$ cat config.mk
export PLATFORM = asap7
export DESIGN_NAME = mcast_channel_router
export DESIGN_NICKNAME = d
export VERILOG_FILES = /design/src/rtl/mcast_pkg.sv /design/src/rtl/mcast_sync_fifo.sv /design/src/rtl/mcast_channel_router.sv
export SDC_FILE = /design/constraint.sdc
export NUM_CORES = 1
export LEC_CHECK = 0
export BUFFER_PORTS_ARGS = -buffer_cell BUFx2_ASAP7_75t_R
export CAP_MARGIN = 20
export CORE_AREA = 1 1 34.4 34.6
export CORNER = WC
export DETAILED_ROUTE_END_ITERATION = 16
export DIE_AREA = 0 0 35.4 35.6
export GPL_ROUTABILITY_DRIVEN = 0
export PLACE_DENSITY = 0.39
export REMOVE_ABC_BUFFERS = 1
export SLEW_MARGIN = 10
export SYNTH_ARGS = -nofsm -noshare
export SYNTH_HDL_FRONTEND = slang
export SYNTH_SLANG_ARGS = --single-unit
$ cat constraint.sdc
# times in ps, capacitances in fF
create_clock -name clk -period 790 [get_ports clk]
set_input_delay 79 -clock clk [delete_from_list [all_inputs] [get_ports clk]]
set_output_delay 79 -clock clk [all_outputs]
set_load 1 [all_outputs]
$ cat src/rtl/mcast_pkg.sv
// Shared types and helpers for the column multicast router.
package mcast_pkg;

    typedef enum logic {
        T_IDLE,
        T_DRAIN
    } tag_state_e;

    typedef enum logic {
        K_IDLE,
        K_LOAD
    } kern_state_e;

    // All-ones ID of the given width addresses every router on the bus.
    function automatic logic [31:0] bcast_id(input int unsigned id_w);
        return (32'd1 << id_w) - 32'd1;
    endfunction

endpackage

$ cat src/rtl/mcast_sync_fifo.sv
// Single-clock FIFO with occupancy count; push while full is honoured only alongside a pop.
module mcast_sync_fifo
    import mcast_pkg::*;
#(
    parameter int WIDTH = 32,
    parameter int DEPTH = 4
) (
    input  logic                     clk,
    input  logic                     rst,
    input  logic                     push,
    input  logic [WIDTH-1:0]         push_data,
    input  logic                     pop,
    output logic [WIDTH-1:0]         pop_data,
    output logic                     full,
    output logic                     empty,
    output logic [$clog2(DEPTH):0]   count
);

    localparam int AW = $clog2(DEPTH);
    localparam logic [AW:0] FULL_CNT = (AW + 1)'(DEPTH);

    logic [WIDTH-1:0] mem [DEPTH];
    logic [AW-1:0]    wr_ptr;
    logic [AW-1:0]    rd_ptr;
    logic             do_push;
    logic             do_pop;

    assign empty    = (count == '0);
    assign full     = (count == FULL_CNT);
    assign do_pop   = pop & ~empty;
    assign do_push  = push & (~full | do_pop);
    assign pop_data = mem[rd_ptr];

    // Pointer and occupancy bookkeeping; reset discards any buffered words.
    always_ff @(posedge clk or posedge rst) begin
        if (rst) begin
            wr_ptr <= '0;
            rd_ptr <= '0;
            count  <= '0;
        end else begin
            if (do_push) wr_ptr <= wr_ptr + 1'b1;
            if (do_pop)  rd_ptr <= rd_ptr + 1'b1;
            case ({do_push, do_pop})
                2'b10:   count <= count + 1'b1;
                2'b01:   count <= count - 1'b1;
                default: count <= count;
            endcase
        end
    end

    // Storage array; contents are don't-care until written.
    always_ff @(posedge clk) begin
        if (do_push) mem[wr_ptr] <= push_data;
    end

endmodule

$ cat src/rtl/mcast_channel_router.sv
// Column multicaster: tag-matched inbound FIFOs toward the PE, skid-buffered psum return to the bus.
module mcast_channel_router
    import mcast_pkg::*;
#(
    parameter int DATA_WIDTH = 16,
    parameter int NUM_COL    = 8,
    parameter int FIFO_DEPTH = 4,
    localparam int ID_W      = $clog2(NUM_COL) + 1
) (
    input  logic                    clk,
    input  logic                    rst,
    input  logic [ID_W-1:0]         bus_id,
    input  logic [ID_W-1:0]         cfg_tag,
    input  logic                    flush_tag,
    output logic                    tag_busy,
    input  logic [7:0]              kernel_size,
    input  logic                    flush_kernel,
    output logic                    kernel_busy,
    input  logic [DATA_WIDTH-1:0]   ifmap_b_data,
    input  logic                    ifmap_b_valid,
    output logic                    ifmap_b_ready,
    input  logic [DATA_WIDTH-1:0]   fltr_b_data,
    input  logic                    fltr_b_valid,
    output logic                    fltr_b_ready,
    input  logic [2*DATA_WIDTH-1:0] psum_b_data,
    input  logic                    psum_b_valid,
    output logic                    psum_b_ready,
    output logic [DATA_WIDTH-1:0]   ifmap_p_data,
    output logic                    ifmap_p_valid,
    input  logic                    ifmap_p_ready,
    output logic [DATA_WIDTH-1:0]   fltr_p_data,
    output logic                    fltr_p_valid,
    input  logic                    fltr_p_ready,
    output logic [2*DATA_WIDTH-1:0] psum_p_data,
    output logic                    psum_p_valid,
    input  logic                    psum_p_ready,
    input  logic [2*DATA_WIDTH-1:0] psum_r_data,
    input  logic                    psum_r_valid,
    output logic                    psum_r_ready,
    output logic [2*DATA_WIDTH-1:0] psum_o_data,
    output logic                    psum_o_valid,
    input  logic                    psum_o_ready
);

    localparam int CW = $clog2(FIFO_DEPTH) + 1;
    localparam logic [ID_W-1:0] BCAST_ID = ID_W'(bcast_id(ID_W));

    tag_state_e  tag_state, tag_state_next;
    kern_state_e kern_state, kern_state_next;

    logic [ID_W-1:0] tag, tag_next;
    logic [ID_W-1:0] tag_latch, tag_latch_next;
    logic [7:0]      kcnt, kcnt_next;
    logic [7:0]      ksize, ksize_next;

    logic hit;
    logic fltr_hit;
    logic draining;
    logic inbound_empty;

    logic ifmap_full, ifmap_empty;
    logic fltr_full, fltr_empty;
    logic psum_full, psum_empty;
    logic [CW-1:0] ifmap_count, fltr_count, psum_count;

    logic ifmap_push, fltr_push, psum_push;

    logic [2*DATA_WIDTH-1:0] skid_data;
    logic                    skid_valid;
    logic                    ret_fire;

    assign hit           = (bus_id == tag) | (bus_id == BCAST_ID);
    assign fltr_hit      = hit & kernel_busy;
    assign draining      = (tag_state == T_DRAIN);
    assign inbound_empty = (ifmap_count == '0) & (fltr_count == '0) & (psum_count == '0);

    // Misses are always accepted and dropped; hits back-pressure on a full FIFO.
    assign ifmap_b_ready = ~draining & (hit      ? ~ifmap_full : 1'b1);
    assign fltr_b_ready  = ~draining & (fltr_hit ? ~fltr_full  : 1'b1);
    assign psum_b_ready  = ~draining & (hit      ? ~psum_full  : 1'b1);

    assign ifmap_push = ifmap_b_valid & ifmap_b_ready & hit;
    assign fltr_push  = fltr_b_valid  & fltr_b_ready  & fltr_hit;
    assign psum_push  = psum_b_valid  & psum_b_ready  & hit;

    assign ifmap_p_valid = ~ifmap_empty;
    assign fltr_p_valid  = ~fltr_empty;
    assign psum_p_valid  = ~psum_empty;

    assign tag_busy    = draining;
    assign kernel_busy = (kern_state == K_LOAD);

    mcast_sync_fifo #(.WIDTH(DATA_WIDTH), .DEPTH(FIFO_DEPTH)) u_ifmap_fifo (
        .clk       (clk),
        .rst       (rst),
        .push      (ifmap_push),
        .push_data (ifmap_b_data),
        .pop       (ifmap_p_ready),
        .pop_data  (ifmap_p_data),
        .full      (ifmap_full),
        .empty     (ifmap_empty),
        .count     (ifmap_count)
    );

    mcast_sync_fifo #(.WIDTH(DATA_WIDTH), .DEPTH(FIFO_DEPTH)) u_fltr_fifo (
        .clk       (clk),
        .rst       (rst),
        .push      (fltr_push),
        .push_data (fltr_b_data),
        .pop       (fltr_p_ready),
        .pop_data  (fltr_p_data),
        .full      (fltr_full),
        .empty     (fltr_empty),
        .count     (fltr_count)
    );

    mcast_sync_fifo #(.WIDTH(2 * DATA_WIDTH), .DEPTH(FIFO_DEPTH)) u_psum_fifo (
        .clk       (clk),
        .rst       (rst),
        .push      (psum_push),
        .push_data (psum_b_data),
        .pop       (psum_p_ready),
        .pop_data  (psum_p_data),
        .full      (psum_full),
        .empty     (psum_empty),
        .count     (psum_count)
    );

    // Tag FSM and kernel FSM state registers with their datapath registers.
    always_ff @(posedge clk or posedge rst) begin
        if (rst) begin
            tag_state  <= T_IDLE;
            tag        <= '0;
            tag_latch  <= '0;
            kern_state <= K_IDLE;
            kcnt       <= '0;
            ksize      <= '0;
        end else begin
            tag_state  <= tag_state_next;
            tag        <= tag_next;
            tag_latch  <= tag_latch_next;
            kern_state <= kern_state_next;
            kcnt       <= kcnt_next;
            ksize      <= ksize_next;
        end
    end

    // Tag update waits for all inbound FIFOs to drain; a repeat flush replaces the pending value.
    always_comb begin
        tag_state_next = tag_state;
        tag_next       = tag;
        tag_latch_next = tag_latch;
        case (tag_state)
            T_IDLE: begin
                if (flush_tag) begin
                    tag_latch_next = cfg_tag;
                    tag_state_next = T_DRAIN;
                end
            end
            T_DRAIN: begin
                if (flush_tag) tag_latch_next = cfg_tag;
                if (inbound_empty) begin
                    tag_state_next = T_IDLE;
                    tag_next       = flush_tag ? cfg_tag : tag_latch;
                end
            end
            default: tag_state_next = T_IDLE;
        endcase
    end

    // Kernel-load window counts filter hit pushes up to the size captured at flush.
    always_comb begin
        kern_state_next = kern_state;
        kcnt_next       = kcnt;
        ksize_next      = ksize;
        case (kern_state)
            K_IDLE: begin
                if (flush_kernel && (kernel_size != '0)) begin
                    kern_state_next = K_LOAD;
                    kcnt_next       = '0;
                    ksize_next      = kernel_size;
                end
            end
            K_LOAD: begin
                if (flush_kernel && (kernel_size != '0)) begin
                    kcnt_next  = '0;
                    ksize_next = kernel_size;
                end else if (fltr_push) begin
                    if (kcnt == ksize - 8'd1) begin
                        kern_state_next = K_IDLE;
                        kcnt_next       = '0;
                    end else begin
                        kcnt_next = kcnt + 8'd1;
                    end
                end
            end
            default: kern_state_next = K_IDLE;
        endcase
    end

    assign psum_r_ready = ~skid_valid;
    assign ret_fire     = psum_r_valid & psum_r_ready;

    // Return-path skid: output stage refills from the skid slot first, else straight from the PE.
    always_ff @(posedge clk or posedge rst) begin
        if (rst) begin
            psum_o_valid <= 1'b0;
            psum_o_data  <= '0;
            skid_valid   <= 1'b0;
            skid_data    <= '0;
        end else if (!psum_o_valid || psum_o_ready) begin
            if (skid_valid) begin
                psum_o_data  <= skid_data;
                psum_o_valid <= 1'b1;
                skid_valid   <= 1'b0;
            end else begin
                psum_o_valid <= ret_fire;
                if (ret_fire) psum_o_data <= psum_r_data;
            end
        end else if (ret_fire) begin
            skid_data  <= psum_r_data;
            skid_valid <= 1'b1;
        end
    end

endmodule

* Word level (Yosys, flattened, before mapping)
Memories as Yosys holds them, arrays and structs flattened.
Index checks and enable logic that the tools add are counted.
W data, S select, Z words.
** Storage, ports and cells
- Register bits after elaboration :: 113
- Bits in writable memories :: 256
- Input port bits :: 124
- Output and inout port bits :: 106
- Logic and storage cells :: 131
- Memories kept :: 3
** Memories
- u_psum_fifo.mem :: words 4, width 32, read ports 1, clocked after Yosys merged registers in 0, wr ports 1, line mcast_sync_fifo.sv:22 : logic [WIDTH-1:0] mem [DEPTH];
- u_fltr_fifo.mem :: words 4, width 16, read ports 1, clocked after Yosys merged registers in 0, wr ports 1, line mcast_sync_fifo.sv:22
- u_ifmap_fifo.mem :: words 4, width 16, read ports 1, clocked after Yosys merged registers in 0, wr ports 1, line mcast_sync_fifo.sv:22
** Operators by class
- Add/subtract/negate cells :: 14
- Eq/ne operators :: 14
- Multiplexer cells :: 32
- Bitwise gates (word level) :: 33
- Reduce and logical (&&, ||, !) cells :: 16
** Operator list (number)
- $mux W32 :: 2
- $mux W8 :: 5
- $and A1 B1 Y1 :: 19
- $mux W1 :: 18
- $pmux W3 S2 :: 3
- $pmux W8 S2 :: 1
- $add A2 B1 Y2 const B :: 6
- $not A1 Y1 :: 10
- $reduce_bool A2 Y1 :: 5
- $add A3 B1 Y3 const B :: 3
- $eq A3 B3 Y1 const B :: 3
- $logic_not A3 Y1 :: 3
- $sub A3 B1 Y3 const B :: 3
- $add A8 B1 Y8 const B :: 1
- $eq A8 B8 Y1 :: 1
- $reduce_and A2 Y1 :: 4
- $reduce_bool A8 Y1 :: 1
- $sub A8 B1 Y8 const B :: 1
- $eq A2 B1 Y1 const B :: 3
- $eq A2 B2 Y1 const B :: 3
- $eq A4 B4 Y1 :: 1
- $eq A4 B4 Y1 const B :: 1
- $mux W4 :: 1
- $or A1 B1 Y1 :: 4
- 6 further kinds :: 7

* Depth between registers and ports, before layout
Gate-level depths: netlist of the first run.
- Depth in word-level cells :: 10
- Gate-level depth with buffers :: 10
- Depth with buffers taken out :: 6

* Cells and area by module
Synthesis of the first run repeated with hierarchy kept, for this count alone.
** Unflattened totals
- Cells, all modules :: 1994
- Area, all modules :: 267.222 sq um
** By module, submodules not included
- mcast_sync_fifo (u_psum_fifo) :: instances 1, cells an instance 727, area an instance 93.851 sq um, seq. area each 39.978 sq um
- mcast_channel_router :: instances 1, cells an instance 487, area an instance 70.684 sq um, seq. area each 34.875 sq um
- mcast_sync_fifo (u_fltr_fifo) :: instances 1, cells an instance 390, area an instance 51.672 sq um, seq. area each 21.316 sq um
- mcast_sync_fifo (u_ifmap_fifo) :: instances 1, cells an instance 390, area an instance 51.015 sq um, seq. area each 21.316 sq um

* Worst setup path after synthesis of the first run
Ideal clock, no wire load.
- Path type :: reg2reg
- Start :: reg u_fltr_fifo.count[0]
- End :: reg kcnt[3]
- Library setup time :: 10.9 ps
- Data arrival time :: 448.6 ps
- Required time :: 779.1 ps
- Setup slack :: 330.5 ps
- Cell stages (with the launch flop) :: 9
- Buffers on the path :: 2
- Period minus slack after synthesis :: 459.5 ps
- Cell sequence :: DFFASRHQNx1 -> NAND2x1 -> OA211x2 -> OA211x2 -> BUFx6f -> OAI21x1 -> OAI21x1 -> OA211x2 -> BUFx3
** On the way
- Cells in the longest elaborated chain, start to end :: 8
** Ends and longest elaborated chain
- start: declaration :: line mcast_sync_fifo.sv:16 : output logic [$clog2(DEPTH):0] count
- start signal: assignment :: line mcast_sync_fifo.sv:44 : 2'b10: count <= count + 1'b1;
- start signal: assignment :: line mcast_sync_fifo.sv:45 : 2'b01: count <= count - 1'b1;
- start signal: assignment :: line mcast_sync_fifo.sv:46 : default: count <= count;
- $eq A3 B3 Y1 :: line mcast_sync_fifo.sv:29 : assign full = (count == FULL_CNT);
- $not A1 Y1 :: line mcast_channel_router.sv:79 : assign fltr_b_ready = ~draining & (fltr_hit ? ~fltr_full : 1'b1);
- $mux W1 :: line mcast_channel_router.sv:79
- $and A1 B1 Y1 :: line mcast_channel_router.sv:79
- $and A1 B1 Y1 (2 in series) :: line mcast_channel_router.sv:83 : assign fltr_push = fltr_b_valid & fltr_b_ready & fltr_hit;
- $ne A3 B1 Y1 (no line)
- $reduce_and A2 Y1 (no line)
- end signal: assignment :: line mcast_channel_router.sv:143 : kcnt <= kcnt_next;
- end: declaration :: line mcast_channel_router.sv:53 : logic [7:0] kcnt, kcnt_next;
No other way between the ends.
A chain may end at the register's enable or synchronous reset.

* Final worst setup path of the first run
- Start :: reg u_ifmap_fifo.rd_ptr[1]
- End :: out ifmap_p_data[2]
** On the way
- Cells in the longest elaborated chain, start to end :: 1
** Ends and longest elaborated chain
- start: declaration :: line mcast_sync_fifo.sv:24 : logic [AW-1:0] rd_ptr;
- start signal: assignment :: line mcast_sync_fifo.sv:42 : if (do_pop) rd_ptr <= rd_ptr + 1'b1;
- $mem_v2 Z4 W16
- end: declaration :: line mcast_channel_router.sv:28 : output logic [DATA_WIDTH-1:0] ifmap_p_data,
No other way between the ends.

==> results.md, run 1 <==
- Run status: finished, final reports clean
- Clock network latency to the later pin of the worst-skew pair: 143 ps
- Maximum clock rate: 1.49 GHz
- Cell repeated most along the worst path: BUFx2_ASAP7_75t_R
- Horizontal die dimension: 35.4 microns
- # Max-Cap Violations: 0
- Synthesized area per cell: 0.136 sq um
- Vias in the first global route: 16766
- Clock tree from TritonCTS: done
- Number of standard-cell rows in the floorplan: 124
- Count of H-tree levels built during CTS: 1
- Number of sinks on the clock net: 369
- Worst Setup End Kind: output port
- Area of the core: 0.00112 sq mm
- Top cells by area in the synthesized netlist: DFFHQNx1_ASAP7_75t_R 29%, DFFASRHQNx1_ASAP7_75t_R 17%, NOR2x1_ASAP7_75t_R 11%, AO21x1_ASAP7_75t_R 10%, NAND2x1_ASAP7_75t_R 5.1%
- CP Launch Type: flop
- Starting density of the core: 22.7%
- Layout Area Growth over Synthesis: 18.4%
- Detailed-routing iteration count for the pre-antenna-repair pass: 4
- Layout net count: 2479
- Number of endpoints with negative hold slack in the final report: 0
- Number of buffers and inverters on the critical path: 3
- Cell area after synthesis: 254 sq um
- Final Hold Slack: 12.1 ps
- Final design utilization: 26.9%
- Fraction of layout cells with a size suffix above 1: 36.7%
- Count of endpoints failing setup in the final report: 0
- Count of cells along the worst register-to-register path: 7
- Final cycle utilization of the critical path: 84.8%
- DIE AREA: 0.00126 sq mm
- DR iter-0 viols: 281
- Transition time of the tightest slew-check pin: 257 ps
- Synth Instances: 1867
- Maximum clock insertion buffer count: 3
- Sequential share of the synthesized area: 46.2%
- Count of unresolved DRC violations after routing: 0
- Critical path required time: 711 ps
- R2R setup slack: 198 ps
- Cell class contributing the biggest share of worst-path delay: buffers and inverters
- Relative slew margins: 19.8%
- Clock slew at the register clock pins of the worst setup and hold paths: 23 ps
- Layout fillers: 5036
- Die Y: 35.6 microns
- Final routed wirelength across all metal layers: 5.91 mm
- Sum of net half-perimeters after detailed placement: 3.73 mm
- Cell chosen for the clock root: BUFx8_ASAP7_75t_R
- Average wire per standard cell: 2.20 microns
- Total overflow reported by the global router: 0
- Start of the worst register-to-register path: tag[2]
- Post-synthesis register bit count: 369
- CP max stage cell: INVx1_ASAP7_75t_R
- Wire length of the first global-routing pass: 9.14 mm
- Yosys top cell by area: DFFHQNx1_ASAP7_75t_R
- Type of the most critical hold path: in2reg
- Pwr Density: 4980 mW/mm^2
- Largest net degree at the start of global routing: 71
- Post-DRT Antenna Nets: 0
- Endpoint of the most critical register-to-register path: u_psum_fifo.mem[1][29]
- Global router's overall resource usage: 5.57%
- Min-Delay Path Depth: 3
- CTS buffer count: 25
- Worst-path maximum fanout: 18
- Arr. time, crit path: 591 ps
- Sum of negative setup slack: 0 ps
- Leakage power summed over all cells: 3280 nW
- Count of vias placed by the detailed router: 17450
- Via count normalized by instance count: 6.50
- Setup repair after global routing missed its margin: false
- Antenna diode count: 0
- Hold path startpoint: flush_kernel
- Stage delay of the slowest cell on the critical path: 110 ps
- Number of unique standard cell types used by synthesis: 35
- Critical path type: reg2out
- Count of input and output buffers: 229
- Worst IR drop on VDD: 1750 uV
- Endpoint of the worst hold-timing path: kernel_busy
- Critical Path, Cell by Cell: BUFx2 > INVx1 > OA211x2 > AO21x1 > BUFx2
- Max Slew Vio Count: 0
- Post-layout minimum cycle time: 670 ps
- Top Ports: 230
- Maximum clock skew at final layout: 16.0 ps
- Yosys warning total: 1
- Area fraction of the dominant cell type after synthesis: 29.4%
==> sequential cells by signal, summed over array words and instances, names as in the netlist, 4 cells and up <==
name and cells:
ksize 8, skid_data 32, u_ifmap_fifo.mem 64, tag_latch 4
u_fltr_fifo.mem 64, psum_o_data 32, kcnt 8, tag 4
u_psum_fifo.mem 128
==> worst register-to-register path, delay by kind of cell (launching register included) <==
kind | cells | stage delay, ps
compound gates | 2 | 125
flops | 1 | 100
simple gates | 3 | 236
buf+inv | 1 | 78
xor+xnor | 1 | 40
==> area by class of cell <==
cell class,count,area (sq um),area share [%]
clock buffer,38,9.48,3.15
sequential,369,117,39.1
multi-input combinational,1210,116,38.7
inverter,156,6.95,2.31
tie,113,4.94,1.64
timing repair buffer,480,35.6,11.8
tap,311,9.07,3.02
clock inverter,7,0.904,0.301
==> metal layers <==
layer	routed length, microns	share of wire, %	vias up	GRT usage, %
M1	-	-	6961	-
M2	2640	45	9704	13.7
M3	2720	46	615	10.9
M4	361	6.1	170	1.31
M5	183	3.1	0	1.25
M6	0	0	0	0
M7	0	0	-	0
==> Yosys cell counts <==
cell                       n
INVx1_ASAP7_75t_R        155
AO21x1_ASAP7_75t_R       303
AO32x1_ASAP7_75t_R         1
AND3x4_ASAP7_75t_R         7
TIEHIx1_ASAP7_75t_R        1
BUFx12f_ASAP7_75t_R       16
AND3x1_ASAP7_75t_R         6
AND4x1_ASAP7_75t_R        20
AND3x2_ASAP7_75t_R         3
BUFx3_ASAP7_75t_R         30
AOI21x1_ASAP7_75t_R        4
OA33x2_ASAP7_75t_R         1
OAI22x1_ASAP7_75t_R        1
DFFASRHQNx1_ASAP7_75t_R  113
NOR2x1_ASAP7_75t_R       317
OR2x2_ASAP7_75t_R         70
BUFx2_ASAP7_75t_R         80
NAND2x1_ASAP7_75t_R      149
OAI21x1_ASAP7_75t_R       42
BUFx6f_ASAP7_75t_R         5
XOR2x1_ASAP7_75t_R         4
INVx2_ASAP7_75t_R          1
XNOR2x2_ASAP7_75t_R       21
DFFHQNx1_ASAP7_75t_R     256
AND5x1_ASAP7_75t_R         3
OA21x2_ASAP7_75t_R        54
AOI211x1_ASAP7_75t_R       1
NAND3x1_ASAP7_75t_R        1
XOR2x2_ASAP7_75t_R        12
AO21x2_ASAP7_75t_R        58
OR3x1_ASAP7_75t_R          9
OA211x2_ASAP7_75t_R      105
OR4x1_ASAP7_75t_R          8
AND2x2_ASAP7_75t_R         9
AND4x2_ASAP7_75t_R         1
==> through the flow <==
| stage | worst slack (ps) | cells | power (W) | area [sq um] |
|---|---|---|---|---|
| after floorplan | -362 | 1848 | 0.00100 | 246 |
| final | 120 | 2684 | 0.00150 | 301 |
| after global placement | 220 | 2408 | 0.00114 | 274 |
| after global routing | 54.9 | 2684 | 0.00157 | 301 |
| after CTS | 82.8 | 2684 | 0.00152 | 301 |
| after detailed placement | 218 | 2408 | 0.00114 | 274 |
==> how the worst max path moves through the flow <==
stage / endpoint / startpoint / slack, ps / cells after the start
floorplan: psum_p_data[0] / u_psum_fifo.rd_ptr[0] / -362 / 3
global placement: u_psum_fifo.mem[1][21] / bus_id[2] / 220 / 8
detailed placement: u_psum_fifo.mem[1][21] / bus_id[2] / 218 / 8
CTS: ifmap_p_data[2] / u_ifmap_fifo.rd_ptr[1] / 83 / 5
global route: ifmap_p_data[2] / u_ifmap_fifo.rd_ptr[1] / 55 / 5
finish: ifmap_p_data[2] / u_ifmap_fifo.rd_ptr[1] / 120 / 5
==> cell families (layout without fill, tap and decap cells) <==
logic type	Yosys count	after routing	synth area share [%]
buf+inv	287	681	7.96
xor+xnor	37	37	2.36
other cells	1	113	0.0172
flops	369	369	46.2
simple gates	603	603	21.3
compound gates	570	570	22.1
==> timing repair <==
item	4_1_cts	5_1_grt
setup buffers	0	0
gates resized for setup	0	0
endpoints found under the hold margin	349	0
hold buffers	231	0
==> placed cells by master, fill, tap and decap left out, drive strengths merged <==
| master | netlist | layout |
|---|---|---|
| BUF | 131 | 518 |
| AO21 | 361 | 361 |
| NOR2 | 317 | 317 |
| DFFHQN | 256 | 256 |
| INV | 156 | 162 |
| NAND2 | 149 | 149 |
| DFFASRHQN | 113 | 113 |
| TIEHI | 1 | 113 |
| OA211 | 105 | 105 |
| OR2 | 70 | 70 |
| OA21 | 54 | 54 |
| OAI21 | 42 | 42 |
| XNOR2 | 21 | 21 |
| AND4 | 21 | 21 |
| XOR2 | 16 | 16 |
| AND3 | 16 | 16 |
| OR3 | 9 | 9 |
| AND2 | 9 | 9 |
| OR4 | 8 | 8 |
| AOI21 | 4 | 4 |
| AND5 | 3 | 3 |
| AOI211 | 1 | 1 |
| NAND3 | 1 | 1 |
| OA33 | 1 | 1 |
| AO32 | 1 | 1 |
| OAI22 | 1 | 1 |
| CKINVDC | 0 | 1 |
==> where the power goes <==
part,switching (W),leakage (nW),internal [W]
Clock,0.000166,213,0.000200
Sequential,0.0000530,1120,0.000517
Combinational,0.000258,1940,0.000301
Note: power is estimated with default switching activity, not from simulation.
==> run 2: changes to the inputs <==
--- a/config.mk
+++ b/config.mk
@@ -5,12 +5,13 @@
 export SDC_FILE = /design/constraint.sdc
 export NUM_CORES = 1
 export LEC_CHECK = 0
+export ABC_AREA = 1
 export BUFFER_PORTS_ARGS = -buffer_cell BUFx2_ASAP7_75t_R
 export CAP_MARGIN = 20
-export CORE_AREA = 1 1 34.4 34.6
+export CORE_AREA = 1 1 34.3 34.5
 export CORNER = WC
 export DETAILED_ROUTE_END_ITERATION = 16
-export DIE_AREA = 0 0 35.4 35.6
+export DIE_AREA = 0 0 35.3 35.5
 export GPL_ROUTABILITY_DRIVEN = 0
 export PLACE_DENSITY = 0.39
 export REMOVE_ABC_BUFFERS = 1
==> constraint.sdc (replaced) <==
# times in ps, capacitances in fF
create_clock -name clk -period 695 [get_ports clk]
set_input_delay 69.5 -clock clk [delete_from_list [all_inputs] [get_ports clk]]
set_output_delay 69.5 -clock clk [all_outputs]
set_load 1 [all_outputs]
==> run 2 against run 1 <==
Sequential cell count unchanged. Final area rose by 0.66%. Die area shrank 0.56%. Largest cell class unchanged. Synthesized area is 0.50% lower. Clock skew is 1.8 ps lower. Critical path type unchanged.
==> results.md, run 2 <==
- Synth Instances: 1880 (was 1867)
- Final Hold Slack: 8.22 ps (was 12.1 ps)
- DIE AREA: 0.00125 sq mm (was 0.00126 sq mm)
- Total overflow reported by the global router: 0 (unchanged)
- Switching portion of total power: 32.9% (was 31.8%)
- Yosys top cell by area: DFFHQNx1_ASAP7_75t_R (unchanged)
- Layout Area Growth over Synthesis: 19.8% (was 18.4%)
- Predominant post-synthesis flop cell: DFFHQNx1_ASAP7_75t_R (unchanged)
- Final design utilization: 27.4% (was 26.9%)
- Critical path required time: 626 ps (was 711 ps)
- Yosys warning total: 1 (unchanged)
- Relative slew margins: 20.4% (was 19.8%)
- Area fraction of the dominant cell type after synthesis: 29.5% (was 29.4%)
- Final routed wirelength across all metal layers: 6.18 mm (was 5.91 mm)
- Run status: finished, final reports clean (unchanged)
- CTS buffer count: 25 (unchanged)
- Leakage power summed over all cells: 3400 nW (was 3280 nW)
- Setup fix buffers added after clock tree synthesis: 0 (unchanged)
- Non-filler cells, final: 2713 (was 2684)
- Largest Register: u_psum_fifo.mem (unchanged)
- Post-synthesis register bit count: 369 (unchanged)
- Worst-path maximum fanout: 18 (unchanged)
- Post-layout minimum cycle time: 649 ps
- # Max-Cap Violations: 0 (unchanged)
- Pwr Density: 5580 mW/mm^2 (was 4980 mW/mm^2)
- Max reg flops: 128 (unchanged)
- Sum of net half-perimeters after detailed placement: 4.05 mm (was 3.73 mm)
- Clock network latency to the later pin of the worst-skew pair: 139 ps (was 143 ps)
- M2 WL: 2.56 mm (was 2.64 mm)
- CP Launch Type: flop (unchanged)
- Layout net count: 2513 (was 2479)
- Worst IR drop on VDD: 1950 uV (was 1750 uV)
- Standard cell area after detailed placement: 277 sq um (was 274 sq um)
- Vias in the first global route: 16785 (was 16766)
- Setup repair after global routing missed its margin: false (unchanged)
- Area of the core: 0.00110 sq mm (was 0.00112 sq mm)
- Length of routed M4 wiring: 395 microns (was 361 microns)
- Post-route cell area: 303 sq um (was 301 sq um)
- Largest net degree at the start of global routing: 65 (was 71)
- Count of H-tree levels built during CTS: 1 (unchanged)
- Multi-input logic area: 117 sq um (was 116 sq um)
- Number of endpoints with negative hold slack in the final report: 0 (unchanged)
- Int Power: 0.00113 W (was 0.00102 W)
- Count of vias placed by the detailed router: 17803 (was 17450)
- Post-DRT Antenna Nets: 0 (unchanged)
- Critical path type: reg2out (unchanged)
- Reg power frac: 36.9% (was 38.1%)
- Commonest non-fill, non-tap cells in the layout: 470 x BUFx2_ASAP7_75t_R, 435 x AO21x1_ASAP7_75t_R, 288 x NAND2x1_ASAP7_75t_R (was 472 x BUFx2_ASAP7_75t_R, 317 x NOR2x1_ASAP7_75t_R, 303 x AO21x1_ASAP7_75t_R)
- Count leader, synth: AO21x1_ASAP7_75t_R (was NOR2x1_ASAP7_75t_R)
- Number of standard-cell rows in the floorplan: 123 (was 124)
- Die Y: 35.5 microns (was 35.6 microns)
- Layout fillers: 5058 (was 5036)
- Pre-CTS worst setup slack: 70.7 ps (was 218 ps)
- Number of unique standard cell types used by synthesis: 33 (was 35)
- Arr. time, crit path: 579 ps (was 591 ps)
- Maximum clock skew at final layout: 14.2 ps (was 16.0 ps)
- Synthesized area per cell: 0.134 sq um (was 0.136 sq um)
- Hold bufs inserted after CTS: 220 (was 231)
- Starting density of the core: 22.9% (was 22.7%)
- Clock slew at the register clock pins of the worst setup and hold paths: 21 ps (was 23 ps)
- Antenna diode count: 0 (unchanged)
- Top Ports: 230 (unchanged)
- Cell area after synthesis: 253 sq um (was 254 sq um)
- Count of unresolved DRC violations after routing: 0 (unchanged)
- Combinational Power Share: 38.4% (was 37.4%)
- Count of input and output buffers: 229 (unchanged)
- Number of placed cells counting well taps: 2450 (was 2408)
- Net switching power of the design: 0.000556 W (was 0.000477 W)
- Clock group share of total power: 24.6% (was 24.4%)
- Count of endpoints failing setup in the final report: 0 (unchanged)
- Wire length of the first global-routing pass: 9.30 mm (was 9.14 mm)
- Detailed-routing iteration count for the pre-antenna-repair pass: 4 (unchanged)
- Max Slew Vio Count: 0 (unchanged)
- Transition time of the tightest slew-check pin: 255 ps (was 257 ps)
- M3 WL: 2.99 mm (was 2.72 mm)
- Share of flip-flops with an asynchronous set or reset after synthesis: 30.6% (unchanged)
- Fraction of layout cells with a size suffix above 1: 30.5% (was 36.7%)
- DR iter-0 viols: 287 (was 281)
- Maximum clock rate: 1.54 GHz
- Most instantiated cells after synthesis: 435 x AO21x1_ASAP7_75t_R, 288 x NAND2x1_ASAP7_75t_R, 256 x DFFHQNx1_ASAP7_75t_R (was 317 x NOR2x1_ASAP7_75t_R, 303 x AO21x1_ASAP7_75t_R, 256 x DFFHQNx1_ASAP7_75t_R)
- Resize count post-CTS: 0 (unchanged)
- Sequential share of the synthesized area: 46.5% (was 46.2%)
- Cell chosen for the clock root: BUFx8_ASAP7_75t_R (unchanged)
- Maximum clock insertion buffer count: 3 (unchanged)
- Number of sinks on the clock net: 369 (unchanged)
- Type of the most critical hold path: in2async (was in2reg)
- Average wire per standard cell: 2.28 microns (was 2.20 microns)
- Top cells by area in the synthesized netlist: DFFHQNx1_ASAP7_75t_R 30%, DFFASRHQNx1_ASAP7_75t_R 17%, AO21x1_ASAP7_75t_R 15%, NAND2x1_ASAP7_75t_R 10%, OAI21x1_ASAP7_75t_R 5.3% (was DFFHQNx1_ASAP7_75t_R 29%, DFFASRHQNx1_ASAP7_75t_R 17%, NOR2x1_ASAP7_75t_R 11%, AO21x1_ASAP7_75t_R 10%, NAND2x1_ASAP7_75t_R 5.1%)
- Via count normalized by instance count: 6.56 (was 6.50)
- Worst Setup End Kind: output port (unchanged)
- Global router's overall resource usage: 5.79% (was 5.57%)
- Most frequent standard cell in the layout excluding fill and tap cells: BUFx2_ASAP7_75t_R (unchanged)
- Top Metal Used: M5 (unchanged)
- Final cycle utilization of the critical path: 93.3%
- Clock tree from TritonCTS: done (unchanged)
- Largest registers in the final layout: u_psum_fifo.mem: 128 flops, u_fltr_fifo.mem: 64 flops, u_ifmap_fifo.mem: 64 flops (unchanged)
- Area used by sequential logic in the layout: 117 sq um (unchanged)
- Final critical-path setup slack: 46.4 ps (was 120 ps)
- Horizontal die dimension: 35.3 microns (was 35.4 microns)
run 2: per-layer routing:
| metal | vias up | global-route usage [%] |
|---|---|---|
| M7 | - | 0 |
| M6 | 0 | 0 |
| M5 | 0 | 1.39 |
| M4 | 185 | 1.69 |
| M3 | 625 | 11.9 |
| M2 | 9959 | 13.1 |
| M1 | 7034 | - |
run 2: worst paths after layout:
| kind | start | to | slack (ps) | depth (start not counted) |
|---|---|---|---|---|
| min reg2reg | u_fltr_fifo.mem[1][15] | u_fltr_fifo.mem[1][15] | 93 | 2 |
| max in group asynchronous | rst | skid_data[18] | 473 | 4 |
| min | rst | psum_o_data[25] | 8 | 3 |
| max reg2reg | tag[2] | u_fltr_fifo.mem[3][12] | 54 | 10 |
| max | u_ifmap_fifo.rd_ptr[0] | ifmap_p_data[9] | 46 | 6 |
| min in group clk | fltr_b_data[15] | u_fltr_fifo.mem[1][15] | 10 | 4 |
run 2: layout make-up:
type,instances,area share [%]
Inverter,171,2.54
Multi-Input combinational cell,1224,38.8
Tap cell,308,2.97
Timing Repair Buffer,485,11.9
Clock inverter,6,0.144
Tie cell,113,1.63
Sequential cell,369,38.8
Clock buffer,37,3.22
run 2: cells by family after synthesis:
| logic type | synth area share (%) |
|---|---|
| simple gates | 17.7 |
| compound gates | 26.4 |
| other cells | 0.0173 |
| flops | 46.5 |
| xor+xnor | 2.30 |
| buf+inv | 7.10 |
run 2: worst max-delay path, cell delays in order, from the launching register on:
cell	delay (ps)
DFFASRHQNx1_ASAP7_75t_R	81
BUFx2_ASAP7_75t_R	74
INVx1_ASAP7_75t_R	126
AO21x1_ASAP7_75t_R	57
AO21x1_ASAP7_75t_R	36
NAND2x1_ASAP7_75t_R	26
BUFx2_ASAP7_75t_R	34
run 2: per-stage QoR:
stage | setup TNS (ps) | power [W]
floorplan | -12129 | 0.00110
global placement | 0 | 0.00128
detailed placement | 0 | 0.00128
CTS | 0 | 0.00172
global route | 0 | 0.00177
finish | 0 | 0.00169
run 2: power groups by stage:
stage	registers (W)	clock network, W	logic, W
2_1_floorplan	0.000664	0	0.000439
3_3_place_gp	0.000639	0	0.000645
3_5_place_dp	0.000639	0	0.000646
4_1_cts	0.000625	0.000429	0.000665
5_1_grt	0.000629	0.000445	0.000695
6_report	0.000624	0.000417	0.000649
==> run 3: changes to the inputs <==
--- a/config.mk
+++ b/config.mk
@@ -13,6 +13,7 @@
 export DETAILED_ROUTE_END_ITERATION = 16
 export DIE_AREA = 0 0 35.3 35.5
 export GPL_ROUTABILITY_DRIVEN = 0
+export MAX_ROUTING_LAYER = M5
 export PLACE_DENSITY = 0.39
 export REMOVE_ABC_BUFFERS = 1
 export SLEW_MARGIN = 10
==> run 3 against run 2 <==
Total power decreased by 0.62%. Critical endpoint is now ifmap_p_data[6]. Sequential cell count did not move. Critical path type unchanged. Maximum frequency rose by 0.59%.
==> results.md, run 3 (same netlist as run 2, synthesis figures left out) <==
- Run status: finished, final reports clean (unchanged)
- Setup fix buffers added after clock tree synthesis: 0 (unchanged)
- Arr. time, crit path: 575 ps (was 579 ps)
- Critical Path, Cell by Cell: BUFx2 > INVx1 > AO21x1 > AO21x1 > NAND2x1 > BUFx2 (unchanged)
- Layout net count: 2512 (was 2513)
- Starting density of the core: 22.9% (unchanged)
- Horizontal die dimension: 35.3 microns (unchanged)
- CTS buffer count: 25 (unchanged)
- Via count normalized by instance count: 6.48 (was 6.56)
- Maximum clock skew at final layout: 15.3 ps (was 14.2 ps)
- CP max stage cell: INVx1_ASAP7_75t_R (unchanged)
- Number of sinks on the clock net: 369 (unchanged)
- Type of the most critical hold path: in2reg (was in2async)
- Max Slew Vio Count: 0 (unchanged)
- Critical Path Source: u_ifmap_fifo.rd_ptr[0] (unchanged)
- Layout fillers: 4990 (was 5058)
- Critical path required time: 626 ps (about the same)
- Largest net degree at the start of global routing: 65 (unchanged)
- Layout Area Growth over Synthesis: 19.6% (was 19.8%)
- Total overflow reported by the global router: 0 (unchanged)
- Commonest non-fill, non-tap cells in the layout: 473 x BUFx2_ASAP7_75t_R, 435 x AO21x1_ASAP7_75t_R, 288 x NAND2x1_ASAP7_75t_R (was 470 x BUFx2_ASAP7_75t_R, 435 x AO21x1_ASAP7_75t_R, 288 x NAND2x1_ASAP7_75t_R)
- Die Y: 35.5 microns (unchanged)
- Most frequent standard cell in the layout excluding fill and tap cells: BUFx2_ASAP7_75t_R (unchanged)
- Maximum clock rate: 1.55 GHz (was 1.54 GHz)
- Clock network latency to the later pin of the worst-skew pair: 142 ps (was 139 ps)
- Setup repair after global routing missed its margin: false (unchanged)
- Pre-CTS worst setup slack: 72.4 ps (was 70.7 ps)
- Cell chosen for the clock root: BUFx8_ASAP7_75t_R (unchanged)
- Detailed-routing iteration count for the pre-antenna-repair pass: 4 (unchanged)
- Relative slew margins: 17.5% (was 20.4%)
- Leakage power summed over all cells: 3390 nW (was 3400 nW)
- Count of endpoints failing setup in the final report: 0 (unchanged)
- Post-layout minimum cycle time: 645 ps (was 649 ps)
- Final routed wirelength across all metal layers: 6.15 mm (was 6.18 mm)
- Hold path startpoint: fltr_b_data[15]
- Count of input and output buffers: 229 (unchanged)
- Stage delay of the slowest cell on the critical path: 124 ps (was 126 ps)
- Cell class contributing the biggest share of worst-path delay: buffers and inverters (unchanged)
- M3 WL: 2.93 mm (was 2.99 mm)
- DIE AREA: 0.00125 sq mm (unchanged)
- Largest Register: u_psum_fifo.mem (unchanged)
- Clock tree from TritonCTS: done (unchanged)
- # Max-Cap Violations: 0 (unchanged)
- Pwr Density: 5560 mW/mm^2 (was 5580 mW/mm^2)
- Count of H-tree levels built during CTS: 1 (unchanged)
- Area of the core: 0.00110 sq mm (unchanged)
- Maximum clock insertion buffer count: 3 (unchanged)
- Average wire per standard cell: 2.27 microns (was 2.28 microns)
- Fraction of layout cells with a size suffix above 1: 30.4% (was 30.5%)
- Final cycle utilization of the critical path: 92.8% (was 93.3%)
- Largest registers in the final layout: u_psum_fifo.mem: 128 flops, u_fltr_fifo.mem: 64 flops, u_ifmap_fifo.mem: 64 flops (unchanged)
- Worst Setup End Kind: output port (unchanged)
- DR iter-0 viols: 264 (was 287)
- M2 WL: 2.62 mm (was 2.56 mm)
- Number of buffers and inverters on the critical path: 3 (unchanged)
- Count of vias placed by the detailed router: 17572 (was 17803)
- Sum of net half-perimeters after detailed placement: 4.03 mm (was 4.05 mm)
- Clock slew at the register clock pins of the worst setup and hold paths: 22 ps (was 21 ps)
- Number of standard-cell rows in the floorplan: 123 (unchanged)
- Antenna diode count: 0 (unchanged)
- Vias in the first global route: 16680 (was 16785)
- Length of routed M4 wiring: 396 microns (was 395 microns)
- Worst IR drop on VDD: 2490 uV (was 1950 uV)
- Worst-path maximum fanout: 18 (unchanged)
- Critical path type: reg2out (unchanged)
- CP Launch Type: flop (unchanged)
- Transition time of the tightest slew-check pin: 264 ps (was 255 ps)
- Final Hold Slack: 10.6 ps (was 8.22 ps)
- Wire length of the first global-routing pass: 9.33 mm (was 9.30 mm)
- Number of endpoints with negative hold slack in the final report: 0 (unchanged)
- Max reg flops: 128 (unchanged)
- Top Ports: 230 (unchanged)
- Global router's overall resource usage: 7.55% (was 5.79%)
- Start of the worst register-to-register path: tag[1] (was tag[2])
- Count of unresolved DRC violations after routing: 0 (unchanged)
- Post-DRT Antenna Nets: 0 (unchanged)
- Final critical-path setup slack: 50.1 ps (was 46.4 ps)
run 3: worst paths after layout:
path | end | slack [ps] | depth (start not counted)
worst max-delay path | ifmap_p_data[6] | 50 | 6
worst min-delay path | u_fltr_fifo.mem[1][15] | 11 | 4
worst max register to register | u_fltr_fifo.mem[3][9] | 68 | 10
worst min register to register | u_fltr_fifo.mem[3][8] | 93 | 2
max in group asynchronous | skid_data[18] | 483 | 4
min in group asynchronous | tag_latch[1] | 11 | 3
run 3: layout make-up:
class,instances,area (sq um),share of cell area (%)
Tie cell,113,4.94,1.63
Tap cell,308,8.98,2.97
Sequential cell,369,117,38.9
Multi-Input combinational cell,1224,117,38.8
Timing Repair Buffer,484,36.1,11.9
Inverter,171,7.70,2.55
Clock inverter,6,0.379,0.125
Clock buffer,38,9.42,3.12
run 3: worst min-delay path: stages:
cell	delay [ps]
BUFx2_ASAP7_75t_R	23
BUFx2_ASAP7_75t_R	26
INVx1_ASAP7_75t_R	32
OAI21x1_ASAP7_75t_R	19
run 3: repair_timing:
| item | in CTS | in global routing |
|---|---|---|
| gates resized for setup | 0 | 0 |
| hold buffers | 216 | 2 |
| hold endpoints to repair | 392 | 3 |
run 3: where the power goes:
group / internal (W) / switching (W) / total [W]
logic: 0.000323 / 0.000325 / 0.000650
clock network: 0.000223 / 0.000182 / 0.000406
registers: 0.000576 / 0.0000471 / 0.000624
run 3: metrics by stage:
step / instance area (sq um) / total power [W] / cells / setup TNS [ps] / utilization [%]
after floorplan: 247 / 0.00110 / 1877 / -12129 / -
after global placement: 277 / 0.00128 / 2451 / 0 / 25.0
after detailed placement: 277 / 0.00128 / 2451 / 0 / 25.0
after CTS: 302 / 0.00171 / 2711 / 0 / 27.4
after global routing: 302 / 0.00176 / 2713 / 0 / 27.4
final: 302 / 0.00168 / 2713 / 0 / 27.4
run 3: metal layers:
metal	part of all wire [%]	vias up	global-route usage [%]
M1	-	7033	-
M2	43	9737	13.4
M3	48	626	11.9
M4	6.4	176	1.66
M5	3.4	0	1.26
M6	0	0	-
M7	0	-	-
